This design was run with a modified .lib file in place of the original IHP SG13G2 PDK's. Gate delays, capacitances and power were changed (see the excerpt below), so these are not the results of the original IHP SG13G2. The PDK's .lef, .gds and wire RC files are unchanged.

==> src/rtl/traffic_light_fsm.sv <==
// Intersection controller: programmable phase timer counted in 1 Hz ticks; lamps decoded from the state register (zero latency).
// No backpressure: every input is a level or a one-clk pulse sampled on each clk edge.
module traffic_light_fsm #(
   parameter int CNT_W      = 4,
   parameter int T_BASE_DEF = 6,
   parameter int T_EXT_DEF  = 3,
   parameter int T_YEL_DEF  = 2
) (
   input  logic             clk,
   input  logic             sys_reset,
   input  logic             tick_1hz,
   input  logic             reset_db,
   input  logic             walk_db,
   input  logic             reprogram_db,
   input  logic             sensor_in,
   input  logic [1:0]       time_sel,
   input  logic [CNT_W-1:0] time_val,
   output logic [2:0]       main_rgy,
   output logic [2:0]       side_rgy,
   output logic             walk_lamp,
   output logic             walk_pending,
   output logic [2:0]       state_out
);

   typedef enum logic [2:0] {
      MAIN_G  = 3'd0,
      MAIN_G2 = 3'd1,
      MAIN_Y  = 3'd2,
      WALK    = 3'd3,
      SIDE_G  = 3'd4,
      SIDE_G2 = 3'd5,
      SIDE_Y  = 3'd6
   } state_t;

   localparam logic [CNT_W-1:0] BASE_DEF = CNT_W'(T_BASE_DEF);
   localparam logic [CNT_W-1:0] EXT_DEF  = CNT_W'(T_EXT_DEF);
   localparam logic [CNT_W-1:0] YEL_DEF  = CNT_W'(T_YEL_DEF);

   state_t           state_q, state_d;
   logic [CNT_W-1:0] cnt_q, dur_d, base_d;
   logic [CNT_W-1:0] t_base_q, t_ext_q, t_yel_q;
   logic             walk_pend_q, walk_prev_q, reprog_prev_q;
   logic             walk_rise, reprog_rise, expire, illegal, enter_walk;

   // A programmed zero becomes a one-tick phase so the counter never wraps.
   function automatic logic [CNT_W-1:0] clamp1(input logic [CNT_W-1:0] v);
      return (v == '0) ? CNT_W'(1) : v;
   endfunction

   assign walk_rise   = walk_db & ~walk_prev_q;
   assign reprog_rise = reprogram_db & ~reprog_prev_q;
   assign expire      = tick_1hz && (cnt_q <= CNT_W'(1));
   assign base_d      = (time_sel == 2'd0) ? time_val : t_base_q;
   assign enter_walk  = expire && !illegal && (state_d == WALK);

   always_comb begin
      state_d = MAIN_G;
      dur_d   = t_base_q;
      illegal = 1'b0;
      case (state_q)
         MAIN_G:  begin state_d = MAIN_G2; dur_d = sensor_in ? t_ext_q : t_base_q; end
         MAIN_G2: begin state_d = MAIN_Y;  dur_d = t_yel_q; end
         MAIN_Y:  begin
            state_d = walk_pend_q ? WALK : SIDE_G;
            dur_d   = walk_pend_q ? t_ext_q : t_base_q;
         end
         WALK:    begin state_d = SIDE_G;  dur_d = t_base_q; end
         SIDE_G:  begin
            state_d = sensor_in ? SIDE_G2 : SIDE_Y;
            dur_d   = sensor_in ? t_ext_q : t_yel_q;
         end
         SIDE_G2: begin state_d = SIDE_Y;  dur_d = t_yel_q; end
         SIDE_Y:  begin state_d = MAIN_G;  dur_d = t_base_q; end
         default: illegal = 1'b1;
      endcase
   end

   always_ff @(posedge clk or negedge sys_reset) begin
      if (!sys_reset) begin
         state_q       <= MAIN_G;
         cnt_q         <= BASE_DEF;
         t_base_q      <= BASE_DEF;
         t_ext_q       <= EXT_DEF;
         t_yel_q       <= YEL_DEF;
         walk_pend_q   <= 1'b0;
         walk_prev_q   <= 1'b0;
         reprog_prev_q <= 1'b0;
      end else begin
         // Edge registers track through soft reset so release creates no false edge.
         walk_prev_q   <= walk_db;
         reprog_prev_q <= reprogram_db;
         if (reset_db) begin
            state_q     <= MAIN_G;
            cnt_q       <= BASE_DEF;
            t_base_q    <= BASE_DEF;
            t_ext_q     <= EXT_DEF;
            t_yel_q     <= YEL_DEF;
            walk_pend_q <= 1'b0;
         end else if (reprog_rise) begin
            case (time_sel)
               2'd0:    t_base_q <= time_val;
               2'd1:    t_ext_q  <= time_val;
               2'd2:    t_yel_q  <= time_val;
               default: ;
            endcase
            state_q <= MAIN_G;
            cnt_q   <= clamp1(base_d);
            if (walk_rise) walk_pend_q <= 1'b1;
         end else begin
            if (illegal || expire) begin
               state_q <= state_d;
               cnt_q   <= clamp1(dur_d);
            end else if (tick_1hz) begin
               cnt_q <= cnt_q - CNT_W'(1);
            end
            if (enter_walk)     walk_pend_q <= 1'b0;
            else if (walk_rise) walk_pend_q <= 1'b1;
         end
      end
   end

   always_comb begin
      main_rgy  = 3'b100;
      side_rgy  = 3'b100;
      walk_lamp = 1'b0;
      case (state_q)
         MAIN_G, MAIN_G2: main_rgy = 3'b001;
         MAIN_Y:          main_rgy = 3'b010;
         WALK:            walk_lamp = 1'b1;
         SIDE_G, SIDE_G2: side_rgy = 3'b001;
         SIDE_Y:          side_rgy = 3'b010;
         default:         main_rgy = 3'b100;
      endcase
   end

   assign walk_pending = walk_pend_q;
   assign state_out    = state_q;

endmodule

==> config.mk <==
export PLATFORM = ihp-sg13g2
export DESIGN_NAME = traffic_light_fsm
export DESIGN_NICKNAME = d
export VERILOG_FILES = /design/src/rtl/traffic_light_fsm.sv
export SDC_FILE = /design/constraint.sdc
export NUM_CORES = 1
export LEC_CHECK = 0
export BUFFER_PORTS_ARGS = -buffer_cell sg13g2_buf_1
export CAP_MARGIN = 40
export CORE_MARGIN = 30
export CORE_UTILIZATION = 30
export DETAILED_ROUTE_END_ITERATION = 10
export GPL_ROUTABILITY_DRIVEN = 0
export LIB_FILES = /design/modified/sg13g2_stdcell_typ_1p20V_25C.lib
export PLACE_DENSITY_LB_ADDON = 0.2
export SYNTH_ARGS = -nofsm -noshare
export SYNTH_HDL_FRONTEND = slang
export SYNTH_SLANG_ARGS = --single-unit
==> constraint.sdc <==
create_clock -name clk -period 1.3 [get_ports clk]
set_input_delay 0.26 -clock clk [delete_from_list [all_inputs] [get_ports clk]]
set_output_delay 0.26 -clock clk [all_outputs]
set_load 0.01 [all_outputs]
==> ihp-sg13g2_excerpts/config.mk <==
# Some lines of ihp-sg13g2/config.mk
# The design's config.mk overrides what is set with ?=.
export DONT_USE_CELLS += \
sg13g2_lgcp_1 \
sg13g2_sighold \
sg13g2_slgcp_1 \
sg13g2_dfrbp_2
export IO_PLACER_V ?= Metal2
export IO_PLACER_H ?= Metal3
export MIN_ROUTING_LAYER    ?= Metal2
export MAX_ROUTING_LAYER    ?= Metal5
==> ihp-sg13g2_excerpts/tech.lef <==
# Some lines of ihp-sg13g2/lef/sg13g2_tech.lef
LAYER Metal1
  TYPE ROUTING ;
  DIRECTION HORIZONTAL ;
  PITCH 0.42 ;
  WIDTH 0.16 ;
END Metal1
LAYER Metal2
  TYPE ROUTING ;
  DIRECTION VERTICAL ;
  PITCH 0.48 ;
  WIDTH 0.20 ;
END Metal2
LAYER Metal3
  TYPE ROUTING ;
  DIRECTION HORIZONTAL ;
  PITCH 0.42 ;
  WIDTH 0.20 ;
END Metal3
LAYER Metal4
  TYPE ROUTING ;
  DIRECTION VERTICAL ;
  PITCH 0.48 ;
  WIDTH 0.20 ;
END Metal4
LAYER Metal5
  TYPE ROUTING ;
  DIRECTION HORIZONTAL ;
  PITCH 0.42 ;
  WIDTH 0.20 ;
END Metal5
# Some lines of ihp-sg13g2/lef/sg13g2_stdcell.lef
SITE CoreSite
  CLASS CORE ;
  SIZE 0.48 BY 3.78 ;
END CoreSite
==> ihp-sg13g2_excerpts/setRC.tcl <==
# Some lines of ihp-sg13g2/setRC.tcl
# kohm/um and pF/um, for estimates until the routed wires are extracted.
set_layer_rc -layer Metal2 -resistance 2.53519E-03 -capacitance 1.69121E-04
set_layer_rc -layer Metal3 -resistance 1.54329E-03 -capacitance 1.82832E-04
set_layer_rc -layer Metal4 -resistance 6.31424E-04 -capacitance 1.66454E-04
set_layer_rc -layer Metal5 -resistance 6.84051E-04 -capacitance 8.57431E-05
set_wire_rc -signal -resistance 2.07259E-03 -capacitance 1.73072E-04
set_wire_rc -clock -resistance 2.48603E-03 -capacitance 1.44812E-04
==> ihp-sg13g2_excerpts/modified/cells.lib <==
/* modified .lib: these are not the original PDK's values */
/* Excerpt of the modified library that the flow read. Cells: for some kinds of gate, the type with
   the most total area after synthesis of the first run. Some cells of the worst setup path after
   layout of the first run are included. Delay tables are given for some arcs of that path, cut to
   the rows and columns near its slews and loads. Of an arc's conditions, only those that set its
   delay on the path are kept. Further tables are examples, with their first few index points only.
   Other cells, attributes and tables are omitted. */
/* /design/modified/sg13g2_stdcell_typ_1p20V_25C.lib (modified) */
library (sg13g2_stdcell_typ_1p20V_25C) {
  delay_model : table_lookup;
  capacitive_load_unit (1,pf);
  leakage_power_unit : "1pW";
  time_unit : "1ns";
  voltage_unit : "1V";
  nom_voltage : 1.2;
  power_lut_template (POWER_7x7ds1) {
    variable_1 : input_transition_time;
    variable_2 : total_output_net_capacitance;
  }
  lu_table_template (TIMING_DELAY_7x7ds1) {
    variable_1 : input_net_transition;
    variable_2 : total_output_net_capacitance;
  }
  power_lut_template (passive_POWER_7x1ds1) {
    variable_1 : input_transition_time;
  }
  cell (sg13g2_a221oi_1) {
    area : 14.5152;
    cell_leakage_power : 202.056;
    pin (Y) {
      direction : "output";
      function : "!((A1*A2)+(B1*B2)+C1)";
      timing () {
        related_pin : "B2";
        timing_sense : negative_unate;
        timing_type : combinational;
        when : "(A1 * !A2 * B1 * !C1)";
        cell_rise (TIMING_DELAY_7x7ds1) {
          index_1 ("0.0186, 0.0966");
          index_2 ("0.001, 0.0234");
          values ( \
            "0.0987491, 0.282348", \
            "0.125366, 0.310583" \
          );
        }
      }
    }
    pin (A1) {
      direction : "input";
      capacitance : 0.00278856;
    }
    pin (A2) {
      direction : "input";
      capacitance : 0.00282232;
    }
    pin (B1) {
      direction : "input";
      capacitance : 0.00274906;
    }
    pin (B2) {
      direction : "input";
      capacitance : 0.00283935;
    }
    pin (C1) {
      direction : "input";
      capacitance : 0.00268455;
    }
  }
  cell (sg13g2_and3_1) {
    area : 12.7008;
    cell_leakage_power : 196.527;
    pin (X) {
      direction : "output";
      function : "(A*B*C)";
      timing () {
        related_pin : "A";
        timing_sense : positive_unate;
        timing_type : combinational;
        cell_rise (TIMING_DELAY_7x7ds1) {
          index_1 ("0.0186, 0.0966");
          index_2 ("0.001, 0.0234");
          values ( \
            "0.0791124, 0.145647", \
            "0.107096, 0.17408" \
          );
        }
      }
    }
    pin (A) {
      direction : "input";
      capacitance : 0.00213;
    }
    pin (B) {
      direction : "input";
      capacitance : 0.0021121;
    }
    pin (C) {
      direction : "input";
      capacitance : 0.00211888;
    }
  }
  cell (sg13g2_buf_1) {
    area : 7.2576;
    cell_leakage_power : 87.1504;
    pin (X) {
      direction : "output";
      function : "A";
      timing () {
        related_pin : "A";
        timing_sense : positive_unate;
        timing_type : combinational;
        cell_rise (TIMING_DELAY_7x7ds1) {
          index_1 ("0.0186, 0.0966, 0.174, 0.3294");
          index_2 ("0.001, 0.0234, 0.039");
          values ( \
            "0.0357846, 0.0830268, 0.114402", \
            "0.0597415, 0.107444, 0.13887", \
            "0.0747274, 0.122961, 0.154327", \
            "0.0956938, 0.145947, 0.177254" \
          );
        }
      }
    }
    pin (A) {
      direction : "input";
      capacitance : 0.00271607;
    }
  }
  cell (sg13g2_dfrbpq_1) {
    area : 48.9888;
    cell_leakage_power : 530.937;
    pin (Q) {
      direction : "output";
      function : "IQ";
      timing () {
        related_pin : "CLK";
        timing_sense : non_unate;
        timing_type : rising_edge;
        cell_rise (TIMING_DELAY_7x7ds1) {
          index_1 ("0.0186, 0.0966");
          index_2 ("0.0234, 0.039");
          values ( \
            "0.177245, 0.211898", \
            "0.207762, 0.242507" \
          );
        }
      }
    }
    pin (CLK) {
      direction : "input";
      capacitance : 0.0025758;
      internal_power () {
        rise_power (passive_POWER_7x1ds1) {
          index_1 ("0.0186, 0.0966");
          values ( \
            "0.0102735, 0.00991427" \
          );
        }
      }
    }
    pin (D) {
      direction : "input";
      capacitance : 0.00132025;
    }
    pin (RESET_B) {
      direction : "input";
      capacitance : 0.00473059;
    }
    ff (IQ,IQN) {
      clear : "RESET_B'";
      clocked_on : "CLK";
      next_state : "D";
    }
  }
  cell (sg13g2_inv_1) {
    area : 5.4432;
    cell_leakage_power : 85.6844;
    pin (Y) {
      direction : "output";
      function : "!(A)";
      timing () {
        related_pin : "A";
        timing_sense : negative_unate;
        timing_type : combinational;
        cell_fall (TIMING_DELAY_7x7ds1) {
          index_1 ("0.0186, 0.0966");
          index_2 ("0.001, 0.0234");
          values ( \
            "0.0155094, 0.0562756", \
            "0.0309537, 0.091923" \
          );
        }
      }
    }
    pin (A) {
      direction : "input";
      capacitance : 0.00332624;
    }
  }
  cell (sg13g2_nand2_1) {
    area : 7.2576;
    cell_leakage_power : 129.993;
    pin (Y) {
      direction : "output";
      function : "!(A*B)";
      internal_power () {
        related_pin : "B";
        rise_power (POWER_7x7ds1) {
          index_1 ("0.0186, 0.0966");
          index_2 ("0.001, 0.0234, 0.039");
          values ( \
            "0.00101662, 0.00109351, 0.00108065", \
            "0.000937114, 0.00102257, 0.00102527" \
          );
        }
      }
    }
    pin (A) {
      direction : "input";
      capacitance : 0.00253962;
    }
    pin (B) {
      direction : "input";
      capacitance : 0.00262075;
    }
  }
  cell (sg13g2_nand3_1) {
    area : 9.072;
    pin (Y) {
      direction : "output";
      function : "!(A*B*C)";
      timing () {
        related_pin : "A";
        timing_sense : negative_unate;
        timing_type : combinational;
        cell_fall (TIMING_DELAY_7x7ds1) {
          index_1 ("0.0186, 0.0966, 0.174");
          index_2 ("0.001, 0.0234, 0.039");
          values ( \
            "0.0522762, 0.214489, 0.325234", \
            "0.0826105, 0.258326, 0.369702", \
            "0.101904, 0.300272, 0.413851" \
          );
        }
      }
    }
    pin (A) {
      direction : "input";
      capacitance : 0.0025342;
    }
    pin (B) {
      direction : "input";
      capacitance : 0.00264835;
    }
    pin (C) {
      direction : "input";
      capacitance : 0.00262167;
    }
  }
  cell (sg13g2_nor2_1) {
    area : 7.2576;
    cell_leakage_power : 67.9973;
    pin (Y) {
      direction : "output";
      function : "!(A+B)";
      timing () {
        related_pin : "A";
        timing_sense : negative_unate;
        timing_type : combinational;
        cell_rise (TIMING_DELAY_7x7ds1) {
          index_1 ("0.0186, 0.0966, 0.174");
          index_2 ("0.001, 0.0234");
          values ( \
            "0.0411089, 0.169459", \
            "0.0642984, 0.199959", \
            "0.0768986, 0.226572" \
          );
        }
      }
      internal_power () {
        related_pin : "B";
        rise_power (POWER_7x7ds1) {
          index_1 ("0.0186, 0.0966");
          index_2 ("0.001, 0.0234, 0.039");
          values ( \
            "0.00126675, 0.00150368, 0.0015051", \
            "0.00121944, 0.00136004, 0.00138018" \
          );
        }
      }
    }
    pin (A) {
      direction : "input";
      capacitance : 0.00288865;
    }
    pin (B) {
      direction : "input";
      capacitance : 0.00277311;
    }
  }
  cell (sg13g2_nor4_2) {
    area : 21.7728;
    pin (Y) {
      direction : "output";
      function : "!(A+B+C+D)";
      timing () {
        related_pin : "A";
        timing_sense : negative_unate;
        timing_type : combinational;
        cell_rise (TIMING_DELAY_7x7ds1) {
          index_1 ("0.0186, 0.0966, 0.174");
          index_2 ("0.001, 0.0468");
          values ( \
            "0.10898, 0.378392", \
            "0.133927, 0.403878", \
            "0.150248, 0.423021" \
          );
        }
      }
    }
    pin (A) {
      direction : "input";
      capacitance : 0.00547094;
    }
    pin (B) {
      direction : "input";
      capacitance : 0.0054313;
    }
    pin (C) {
      direction : "input";
      capacitance : 0.00538846;
    }
    pin (D) {
      direction : "input";
      capacitance : 0.00525727;
    }
  }
  cell (sg13g2_o21ai_1) {
    area : 9.072;
    cell_leakage_power : 148.169;
    pin (Y) {
      direction : "output";
      function : "!((A1+A2)*B1)";
      timing () {
        related_pin : "A1";
        timing_sense : negative_unate;
        timing_type : combinational;
        cell_rise (TIMING_DELAY_7x7ds1) {
          index_1 ("0.0186, 0.0966, 0.174");
          index_2 ("0.001, 0.0234");
          values ( \
            "0.0581521, 0.194555", \
            "0.082953, 0.222748", \
            "0.0990791, 0.246876" \
          );
        }
      }
    }
    pin (A1) {
      direction : "input";
      capacitance : 0.00350641;
    }
    pin (A2) {
      direction : "input";
      capacitance : 0.00347422;
    }
    pin (B1) {
      direction : "input";
      capacitance : 0.00333802;
    }
  }
  cell (sg13g2_or3_1) {
    area : 12.7008;
    cell_leakage_power : 129.238;
    pin (X) {
      direction : "output";
      function : "(A+B+C)";
      timing () {
        related_pin : "A";
        timing_sense : positive_unate;
        timing_type : combinational;
        cell_rise (TIMING_DELAY_7x7ds1) {
          index_1 ("0.0186, 0.0966");
          index_2 ("0.001, 0.0234");
          values ( \
            "0.0658475, 0.134841", \
            "0.107551, 0.176947" \
          );
        }
      }
    }
    pin (A) {
      direction : "input";
      capacitance : 0.00308713;
    }
    pin (B) {
      direction : "input";
      capacitance : 0.00300788;
    }
    pin (C) {
      direction : "input";
      capacitance : 0.00285967;
    }
  }
  cell (sg13g2_xnor2_1) {
    area : 14.5152;
    cell_leakage_power : 167.5;
    pin (Y) {
      direction : "output";
      function : "!(A^B)";
      timing () {
        related_pin : "A";
        timing_sense : non_unate;
        timing_type : combinational;
        cell_rise (TIMING_DELAY_7x7ds1) {
          index_1 ("0.0186, 0.0966");
          index_2 ("0.001, 0.0234, 0.039");
          values ( \
            "0.0663632, 0.227426, 0.337143", \
            "0.0999641, 0.266671, 0.376832" \
          );
        }
      }
    }
    pin (A) {
      direction : "input";
      capacitance : 0.00640884;
    }
    pin (B) {
      direction : "input";
      capacitance : 0.00580067;
    }
  }
}
The following results are with the modified .lib, not the original.
; ---- Use of the excerpt's cells after synthesis of the first run
[synth_cell_usage]
columns = cell, count, area_um2
row1 = dfrbpq_1, 22, 1077.8
row2 = nor2_1, 27, 196.0
row3 = nand2_1, 24, 174.2
row4 = o21ai_1, 17, 154.2
row5 = a221oi_1, 9, 130.6
row6 = inv_1, 10, 54.4
row7 = nand3_1, 5, 45.4
row8 = buf_1, 5, 36.3
row9 = xnor2_1, 2, 29.0
row10 = and3_1, 2, 25.4
row11 = nor4_2, 1, 21.8
row12 = or3_1, 1, 12.7
row13 = types not in the excerpt (17), 62, 625.9
row14 = total, 187, 2583.6

; ---- Worst setup path after layout of the first run, arc by arc
; Loads are pin plus wire capacitance. Wire resistance can move a delay away from a plain table lookup.
[layout_path_start]
path_kind = register -> register
launch_clk_at_ns = 0.1324
[layout_path_arcs]
columns = cell, arc, edge_in_out, input_wire_delay_ns, in_slew_ns, fanout, output_load_pF, cell_delay_ns
row1 = dfrbpq_1, CLK to Q, rise to rise, 0.0000, 0.0292, 8, 0.0336, 0.2037
row2 = buf_1, A to X, rise to rise, 0.0002, 0.1134, 6, 0.0234, 0.1106
row3 = inv_1, A to Y, rise to fall, 0.0002, 0.0734, 5, 0.0221, 0.0779
row4 = nor2_1, A to Y, fall to rise, 0.0003, 0.0671, 2, 0.0101, 0.1095
row5 = nor2_2, B to Y, rise to fall, 0.0001, 0.1033, 4, 0.0227, 0.0858
row6 = nor4_2, A to Y, fall to rise, 0.0003, 0.0606, 2, 0.0068, 0.1566
row7 = nand3_1, A to Y, rise to fall, 0.0000, 0.1186, 1, 0.0041, 0.1134
row8 = a221oi_1, B2 to Y, fall to rise, 0.0000, 0.0876, 1, 0.0030, 0.1392
[layout_capture]
arrival_time_ns = 1.1304
required_time_ns = 1.3262
path_slack_ns = 0.1959

The following results are with the modified .lib, not the original.
==> impl_results.md, run 1 <==
* Status: completed
* Mux contribution to synthesized area at 0%
* Cts hold-fix bufs at 0
* Rows at 24
* Vias in the first global route at 1420
* H-tree levels at 2
* Reg2reg start: state_out[2]
* Register area at 1080 um2
* Top-area cell type share of the netlist area at 41.7%
* Main combinational cell family by area after synthesis: simple AND/OR/NAND/NOR gates
* Placed Cells at 220
* Resize count post-CTS at 0
* Core ar. at 8360 um2
* Reg2reg end: cnt_q[0]
* Fillers at 577
* Min Tclk post-route at 1.10 ns
* Area of the multi-input gates at 1390 um2
* Final Max Slew Viols at 0
* Layout area overhead at 12.1%
* Well tap count at 0
* Die Y at 153 um
* Avg WL per Cell at 24.9 um
* Critical Path Start Type: register
* CTS Root Cell: buf_4
* Io pins at 24
* Postcts setup bufs at 0
* Final HPWL DP at 4540 um
* Skew-Pair Late Insertion Delay at 0.14 ns
* Simple-gate share of the synthesized area at 34.7%
* Hold Path Sink: walk_prev_q
* TritonCTS Sinks at 22
* Critical Path RT at 1.33 ns
* TritonCTS clock tree: done
* Pwr Total at 1.29 mW
* Post-synthesis compound-gate area fraction at 17.8%
* Setup TNS at 0 ns
* Synthesized flop and latch total at 22
* Finished Layout Cells at 227
* Post-layout util at 34.6%
* Final Cycle Share at 84.9%
* Hold path start: walk_db
* # port buffers at 23
* Most common cell in the netlist: nor2_1
* Hold WS at 0.194 ns
* Hold Vio Cnt, Final at 0
* Inserted Diodes at 0
* Standby leakage power at 337 nW
* Largest cells by area after synthesis: dfrbpq_1 (42%), nor2_1 (7.6%), nand2_1 (6.7%)
* Syn. warnings at 1
* Final Setup Violations at 0
* Max Buffers Root-to-Sink at 2
* Top FF cell, synth: dfrbpq_1
* Worst hold stages at 1
* All-Layer GR Usage at 3.29%
* Drt first pass iters at 4
* Synth cell types at 29
* CTS Buf Count at 5
* Relative slew slack at 89.9%
* Critical path class: register to register
* Nets at 240
* Routed vias/inst at 6.07
* Area leader, netlist: dfrbpq_1
* Share of cells above drive strength 1 at 5.73%
* Max-fanout violation count at 0
* Largest net degree at the start of global routing at 9
* Maximum vdd drop at 4.08 mV
* Initial DRC count at 71
* Sequential area share after synthesis at 41.7%
* Starting Density at 30.9%
* Cells on worst reg2reg path at 7
* Total Wirelength at 5640 um
* Antenna violation net count after detailed routing at 0
* DIE WIDTH at 153 um
* Gr ovfl total at 0
* Worst Tran Pin Value at 0.252 ns
* Pwr dens at 445 nW/um2
* Reg-to-reg slack, setup at 0.20 ns
* Mapped Area at 2580 um2
* DRC Markers at 0
* Synth cell count leaders: nor2_1 (27), nand2_1 (24), dfrbpq_1 (22)
* Initial antenna violation count at 0
* Die area at 23300 um2
* Reg clk slew, reported paths at 0.03 ns
* Max frequency at 906 MHz
* RSZ-0062 raised after global routing: false
* Routed vias at 1377
* Worst Setup End Kind: register
* First-pass GRT wire length at 8710 um
* Number of max-cap violations at 0
* Post-Synthesis Cells at 187
* Worst Skew at 0.00349 ns
* Xor-xnor portion of the synthesized cell area at 1.12%
* CP max FO at 8
* Syn Nets at 200
* Syn Area/Cell at 13.8 um2
* CP arrival at 1.13 ns
* Hold Path Class: input pin to register
==> where the power goes <==
part / internal (mW) / switching (mW) / total [mW]
Clock: 0.134 / 0.157 / 0.291
Combinational: 0.0353 / 0.0696 / 0.105
Sequential: 0.878 / 0.0161 / 0.894
Total: 1.05 / 0.243 / 1.29
==> cells in the final DEF, fill, tap and decap left out, types with 2 or more instances in the layout <==
cell type  Yosys  routed
dfrbpq_1      22      22
buf_1          5      42
nand3b_1       3       3
nor3_1         9       9
nor2b_1        7       7
xnor2_1        2       2
inv_1         10      10
and3_1         2       2
nand3_1        5       5
buf_4          2       5
a221oi_1       9       9
nor2_1        27      27
nand2_1       24      24
and2_1         2       2
o21ai_1       17      17
a21oi_1       14      14
nand2_2        2       2
a22oi_1        2       2
nor3_2         2       2
nand2b_1      12      12
==> stage by stage <==
step	worst slack (ns)	cell area, um2
detailed placement	0.176	2810
global route	0.0754	2900
floorplan	0.247	2580
finish	0.196	2900
global placement	0.183	2810
CTS	0.183	2900
==> worst max-delay path by stage <==
stage / from / to / cells past startpoint
global route: state_out[2] / cnt_q[0] / 7
floorplan: tick_1hz / cnt_q[0] / 6
CTS: state_out[2] / cnt_q[0] / 7
finish: state_out[2] / cnt_q[0] / 7
detailed placement: sensor_in / cnt_q[1] / 7
global placement: sensor_in / cnt_q[1] / 7
==> flip-flops by register name, indices dropped and copies added (netlist names) <==
register	cells
t_yel_q	4
t_ext_q	4
t_base_q	4
reprog_prev_q	1
walk_pending	1
cnt_q	4
walk_prev_q	1
state_out	3
==> cell type report <==
| type | count | share of cell area [%] |
|---|---|---|
| multi-input combinational | 148 | 47.9 |
| sequential | 22 | 37.2 |
| timing repair buffer | 40 | 10.0 |
| clock buffer | 7 | 3.01 |
| inverter | 10 | 1.88 |
==> worst max-delay path, cell delays in order (launching register included) <==
cell,delay (ns)
dfrbpq_1,0.20
buf_1,0.11
inv_1,0.08
nor2_1,0.11
nor2_2,0.09
nor4_2,0.16
nand3_1,0.11
a221oi_1,0.14
==> cells by family (layout without fill, tap and decap cells) <==
group / after synthesis / count (layout)
xor+xnor: 2 / 2
buf+inv: 17 / 57
simple gates: 102 / 102
flops: 22 / 22
compound gates: 44 / 44
==> layer usage <==
layer	wire length, um	GRT usage (%)	vias to the layer above
Metal5	0	0	-
Metal1	-	-	739
Metal2	2690	7.16	618
Metal4	118	0	0
Metal3	2840	6.08	20
(Power assumes the default switching activity.)
==> run 2: changes to the inputs <==
==> constraint.sdc (replaced) <==
create_clock -name clk -period 1.1 [get_ports clk]
set_input_delay 0.22 -clock clk [delete_from_list [all_inputs] [get_ports clk]]
set_output_delay 0.22 -clock clk [all_outputs]
set_load 0.01 [all_outputs]
The following results are with the modified .lib, not the original.
==> run 2 against run 1 <==
Non-clock buffer count up 11. Maximum frequency up 6.4%. Wire length up 5.5%. Power up 20%. Register-to-register slack worse by 0.13 ns. Setup slack worse by 0.13 ns. Sequential power up 19%. Critical endpoint unchanged.
==> impl_results.md, run 2 (synthesized netlist as in run 1, its figures left out) <==
* Status: completed
* Vias in the first global route at 1522 (+7.2%)
* Most common cell after layout, fill and taps aside: buf_1
* Relative slew slack at 90.5% (+0.55 points)
* Avg WL per Cell at 25.0 um (+0.58%)
* Final Setup Violations at 0 (unchanged)
* Starting Density at 30.9% (unchanged)
* Total Wirelength at 5950 um (+5.5%)
* Critical Path RT at 1.13 ns (-0.20 ns)
* Most frequent cells in the layout: buf_1 (51), nor2_1 (26), nand2_1 (24)
* Finished Cell Area at 2990 um2 (+3.3%)
* Area of the multi-input gates at 1400 um2 (+0.79%)
* Max frequency at 964 MHz (+6.4%)
* Critical path class: register to register
* RSZ-0062 raised after global routing: true
* Standby leakage power at 332 nW (-1.5%)
* Post-Place Cell Area at 2880 um2 (+2.6%)
* TritonCTS Sinks at 22 (unchanged)
* Nets at 251 (+4.6%)
* Worst Setup End Kind: register
* Gr ovfl total at 0 (unchanged)
* Number of max-cap violations at 0 (unchanged)
* Crit-path slowest cell: dfrbpq_1
* CP peak stage delay at 0.20 ns (about the same)
* Initial DRC count at 55 (-23%)
* Final HPWL DP at 4850 um (+7.0%)
* DRC Markers at 0 (unchanged)
* Hold WS at 0.145 ns (-0.0490 ns)
* Core ar. at 8360 um2 (unchanged)
* CTS Buf Count at 5 (unchanged)
* Reg clk slew, reported paths at 0.04 ns (about the same)
* Max Buffers Root-to-Sink at 2 (unchanged)
* DIE WIDTH at 153 um (unchanged)
* Worst Skew at 0.00301 ns (-0.000473 ns)
* CP max FO at 7 (-1)
* Share of cells above drive strength 1 at 7.98% (+2.3 points)
* Pwr Total at 1.55 mW (+20%)
* Die Y at 153 um (unchanged)
* H-tree levels at 2 (unchanged)
* First-pass GRT wire length at 9320 um (+6.9%)
* Final Cycle Share at 94.3% (+9.4 points)
* Cts hold-fix bufs at 0 (unchanged)
* Max-fanout violation count at 0 (unchanged)
* Final Max Slew Viols at 0 (unchanged)
* Hold Path Class: input pin to register
* Worst Tran Pin Value at 0.238 ns (-0.0137 ns)
* TritonCTS clock tree: done
* Crit path top cell by count: a221oi_1
* Worst hold stages at 1 (unchanged)
* Cells on worst reg2reg path at 6 (-1)
* Io pins at 24 (unchanged)
* Well tap count at 0 (unchanged)
* Critical Path Start Type: register
* Inserted Diodes at 0 (unchanged)
* Maximum vdd drop at 15.2 mV (+270%)
* Rows at 24 (unchanged)
* Critical-path cell list: nand2b_1 -> a21oi_1 -> buf_1 -> a221oi_1 -> nand3_1 -> a221oi_1
* Layout area overhead at 15.8%
* Skew-Pair Late Insertion Delay at 0.14 ns (about the same)
* All-Layer GR Usage at 3.48% (+0.20 points)
* Pre-CTS setup slack at 0.0191 ns (-0.156 ns)
* Register area at 1080 um2 (+0.17%)
* Fillers at 572 (-0.87%)
* Routed vias/inst at 6.17 (+1.8%)
* Final WS setup at 0.0625 ns (-0.133 ns)
* # port buffers at 23 (unchanged)
* Hold Vio Cnt, Final at 0 (unchanged)
* CTS Root Cell: buf_4
* Setup TNS at 0 ns (unchanged)
* CP arrival at 1.07 ns (-0.06 ns)
* Min Tclk post-route at 1.04 ns (-0.0666 ns)
* Antenna violation net count after detailed routing at 0 (unchanged)
* Pwr dens at 517 nW/um2 (+16%)
* Largest net degree at the start of global routing at 9 (unchanged)
* Die area at 23300 um2 (unchanged)
* Drt first pass iters at 4 (unchanged)
* Routed vias at 1469 (+6.7%)
* Initial antenna violation count at 0 (unchanged)
## run 2: worst paths after layout
| kind | endpoint | startpoint | slack [ns] |
|---|---|---|---|
| max | cnt_q[0] | state_out[1] | 0.06 |
| min | walk_prev_q | walk_db | 0.14 |
| max reg2reg | cnt_q[0] | state_out[1] | 0.06 |
| min reg2reg | t_ext_q[2] | t_ext_q[2] | 0.26 |
| max in group asynchronous | t_yel_q[2] | sys_reset | 0.65 |
| min in group asynchronous | t_ext_q[1] | sys_reset | 0.24 |
## run 2: where the power goes
group	switching, mW	total [mW]	internal, mW
Combinational	0.0843	0.129	0.0449
Sequential	0.0191	1.06	1.04
Clock	0.202	0.361	0.159
Total	0.306	1.55	1.24
## run 2: layout make-up
type	count	area share (%)
Multi-Input combinational cell	148	46.7
Clock buffer	7	2.91
Timing Repair Buffer	51	12.5
Inverter	10	1.82
Sequential cell	22	36.1
## run 2: stage by stage
| step | utilization (%) | std cells |
|---|---|---|
| 2_1_floorplan | - | 187 |
| 3_3_place_gp | 34.5 | 230 |
| 3_5_place_dp | 34.5 | 230 |
| 4_1_cts | 35.5 | 237 |
| 5_1_grt | 35.8 | 238 |
| 6_report | 35.8 | 238 |
## run 2: metal layers
layer	vias to the layer above	routed length [um]	track usage, %
Metal1	764	-	-
Metal2	693	2850	7.75
Metal3	12	3010	6.31
Metal4	0	92	0
Metal5	-	0	0
## run 2: what timing repair did
action	CTS	global route
gates resized for setup	0	4
endpoints found under the hold margin	0	0
setup buffers	0	1
setup endpoints to repair	0	4
## run 2: critical path, delay by kind of cell (launching register included)
kind / cells / cell delay, ns
AOI/OAI and AO/OA: 3 / 0.40
DFF: 1 / 0.20
buffers and inverters: 1 / 0.07
and+or+nand+nor: 2 / 0.26
==> run 3: changes to the inputs <==
--- a/config.mk
+++ b/config.mk
@@ -5,6 +5,7 @@
 export SDC_FILE = /design/constraint.sdc
 export NUM_CORES = 1
 export LEC_CHECK = 0
+export ABC_AREA = 1
 export BUFFER_PORTS_ARGS = -buffer_cell sg13g2_buf_1
 export CAP_MARGIN = 40
 export CORE_MARGIN = 30
@@ -13,6 +14,7 @@
 export GPL_ROUTABILITY_DRIVEN = 0
 export LIB_FILES = /design/modified/sg13g2_stdcell_typ_1p20V_25C.lib
 export PLACE_DENSITY_LB_ADDON = 0.2
+export SETUP_SLACK_MARGIN = 0.2
 export SYNTH_ARGS = -nofsm -noshare
 export SYNTH_HDL_FRONTEND = slang
 export SYNTH_SLANG_ARGS = --single-unit
The following results are with the modified .lib, not the original.
==> run 3 against run 2 <==
Global-route usage decreased by 0.17 points. Die area decreased by 4.6%. Non-clock buffer count increased by 7. Via count decreased by 6.9%. Sequential power increased by 5%. Largest cell class unchanged. Largest power group unchanged.
==> impl_results.md, run 3 <==
* Status: completed
* Routed vias/inst at 5.56 (-10%)
* Starting Density at 31.0% (+0.073 points)
* Initial DRC count at 48 (-13%)
* Hold Path Class: input pin to register
* Share of cells above drive strength 1 at 20.3% (+12 points)
* Crit path top cell by count: nor2_2
* Antenna violation net count after detailed routing at 0 (unchanged)
* Layout area overhead at 25.3%
* Final HPWL DP at 4140 um (-15%)
* Critical Path Start Type: register
* Sequential area share after synthesis at 45.1% (+3.4 points)
* CP max FO at 4 (-3)
* H-tree levels at 2 (unchanged)
* Drt first pass iters at 4 (unchanged)
* Critical-path cell list: nor2_2 -> buf_2 -> a21oi_2 -> inv_2 -> a21oi_1 -> nor2_2 -> nand2_2 -> nor3_2 -> nor2_1 -> o21ai_1
* Number of max-cap violations at 0 (unchanged)
* CTS Buf Count at 5 (unchanged)
* Worst Setup End Kind: register
* Standby leakage power at 292 nW (-12%)
* Worst Tran Pin Value at 0.171 ns (-0.0673 ns)
* Syn Nets at 194 (-3.0%)
* Critical path class: register to register
* DRC Markers at 0 (unchanged)
* Post-layout util at 38.8% (+3.0 points)
* Reg clk slew, reported paths at 0.03 ns (about the same)
* First-pass GRT wire length at 8260 um (-11%)
* Skew-Pair Late Insertion Delay at 0.14 ns (about the same)
* Top-area cell type share of the netlist area at 45.1% (+3.4 points)
* Largest cells by area after synthesis: dfrbpq_1 (45%), a21oi_1 (7.6%), nor2_1 (7.6%)
* # port buffers at 23 (unchanged)
* Worst Path Buf+Inv at 2 (+1)
* CP arrival at 1.00 ns (-0.07 ns)
* CP peak stage delay at 0.16 ns (-0.04 ns)
* All-Layer GR Usage at 3.32% (-0.17 points)
* Vias in the first global route at 1401 (-8.0%)
* Min Tclk post-route at 0.962 ns (-0.0756 ns)
* Maximum vdd drop at 4.24 mV (-72%)
* Io pins at 24 (unchanged)
* Max-fanout violation count at 0 (unchanged)
* Rows at 23 (-4.2%)
* Top FF cell, synth: dfrbpq_1
* CTS Root Cell: buf_4
* Most common cell in the netlist: inv_1
* Syn. warnings at 1 (unchanged)
* Setup TNS at 0 ns (unchanged)
* Mapped Area at 2390 um2 (-7.4%)
* Pwr Total at 1.71 mW (+11%)
* Synth cell types at 23 (-21%)
* Inserted Diodes at 0 (unchanged)
* Most common cell after layout, fill and taps aside: buf_1
* Pwr dens at 572 nW/um2 (+11%)
* Final Max Slew Viols at 0 (unchanged)
* Relative slew slack at 93.2% (+2.7 points)
* Critical Path RT at 1.14 ns (about the same)
* Final Setup Violations at 0 (unchanged)
* Reg2reg start: state_out[0]
* TritonCTS clock tree: done
* Max frequency at 1040 MHz (+7.9%)
* TritonCTS Sinks at 22 (unchanged)
* Fillers at 532 (-7.0%)
* Initial antenna violation count at 0 (unchanged)
* Die area at 22300 um2 (-4.6%)
* Synth cell count leaders: inv_1 (32), nor2_1 (25), dfrbpq_1 (22)
* Hold path start: walk_db
* Total Wirelength at 5480 um (-7.9%)
* Synthesized flop and latch total at 22 (unchanged)
* Family with the most delay on the worst path: simple AND/OR/NAND/NOR gates
* Post-Synthesis Cells at 181 (-3.2%)
* Die Y at 149 um (-2.3%)
* DIE WIDTH at 149 um (-2.3%)
* Gr ovfl total at 0 (unchanged)
* Final Cycle Share at 87.4% (-6.9 points)
* Core ar. at 7720 um2 (-7.7%)
* Worst Skew at 0.00270 ns (-0.000307 ns)
* Crit-path slowest cell: dfrbpq_2
* Syn Area/Cell at 13.2 um2 (-4.4%)
* Routed vias at 1367 (-6.9%)
* Avg WL per Cell at 22.3 um (-11%)
* Final WS setup at 0.138 ns (+0.0756 ns)
* Max Buffers Root-to-Sink at 2 (unchanged)
* Largest net degree at the start of global routing at 9 (unchanged)
* Pre-CTS setup slack at 0.0362 ns (+0.0171 ns)
* Most frequent cells in the layout: buf_1 (50), inv_1 (30), a21oi_1 (19), dfrbpq_1 (19), nor2_1 (17)
* Well tap count at 0 (unchanged)
* Nets at 258 (+2.8%)
* Area leader, netlist: dfrbpq_1
* RSZ-0062 raised after global routing: true
* Hold Vio Cnt, Final at 0 (unchanged)
* Crit path from: state_out[0]
run 3: cell count changes in the layout (fill, tap and decap cells not counted), sizes merged, moves of 6 or more:
cell / previous run / this run
a21oi: 15 / 22
a221oi: 9 / 3
buf: 58 / 66
inv: 10 / 34
nand2b: 13 / 3
run 3: worst reg2reg max path, stage delays in order (launching register included):
cell      delay, ns
dfrbpq_2       0.16
nor2_2         0.10
buf_2          0.07
a21oi_2        0.08
inv_2          0.04
a21oi_1        0.07
nor2_2         0.07
nand2_2        0.07
nor3_2         0.09
nor2_1         0.05
o21ai_1        0.06
run 3: repair_timing:
action | CTS | global route
endpoints found under the hold margin | 0 | 0
pin swaps | 8 | 12
hold buffers | 0 | 0
setup buffers | 12 | 11
resized for setup | 8 | 19
endpoints found under the setup margin | 11 | 16
run 3: cell type report:
cell class,instances,area [um2],share of cell area (%)
clock buffer,8,94.3,3.15
multi-input combinational,124,1180,39.3
sequential,22,1080,36.1
timing repair buffer,58,446,14.9
inverter,34,196,6.54
run 3: per-stage QoR:
step                instances  hold slack, ns  area [um2]
finish                    246           0.152        3000
floorplan                 181           0.225        2400
CTS                       235           0.146        2860
detailed placement        215           0.244        2650
global placement          215           0.246        2650
global route              246           0.143        3000
run 3: path summary, 6_finish.rpt:
| kind | to | slack, ns | cells after the start |
|---|---|---|---|
| worst max-delay path | cnt_q[0] | 0.14 | 10 |
| worst min-delay path | walk_prev_q | 0.15 | 1 |
| worst max register to register | cnt_q[0] | 0.14 | 10 |
| worst min register to register | t_yel_q[1] | 0.25 | 2 |
| max in group asynchronous | cnt_q[2] | 0.57 | 2 |
| min in group asynchronous | t_yel_q[3] | 0.33 | 1 |
run 3: layer usage:
layer   GRT usage [%]  vias to the layer above  routed length [um]
Metal2           7.07                      611                2560
Metal3           6.25                       25                2790
Metal5              0                        -                   0
Metal4              0                        0                 139
Metal1              -                      731                   -
run 3: logic make-up (layout without fill, tap and decap cells):
logic type	count (synthesis)	count (layout)	share of synthesized area, %
simple gates	81	81	28.6
compound gates	41	41	16.9
buf+inv	35	100	8.19
flops	22	22	45.1
xor+xnor	2	2	1.21
run 3: where the power goes:
part           switching, mW  internal, mW  total [mW]
combinational          0.155        0.0835       0.238
clock                  0.197         0.167       0.365
sequential            0.0306          1.08        1.11
total                  0.383          1.33        1.71
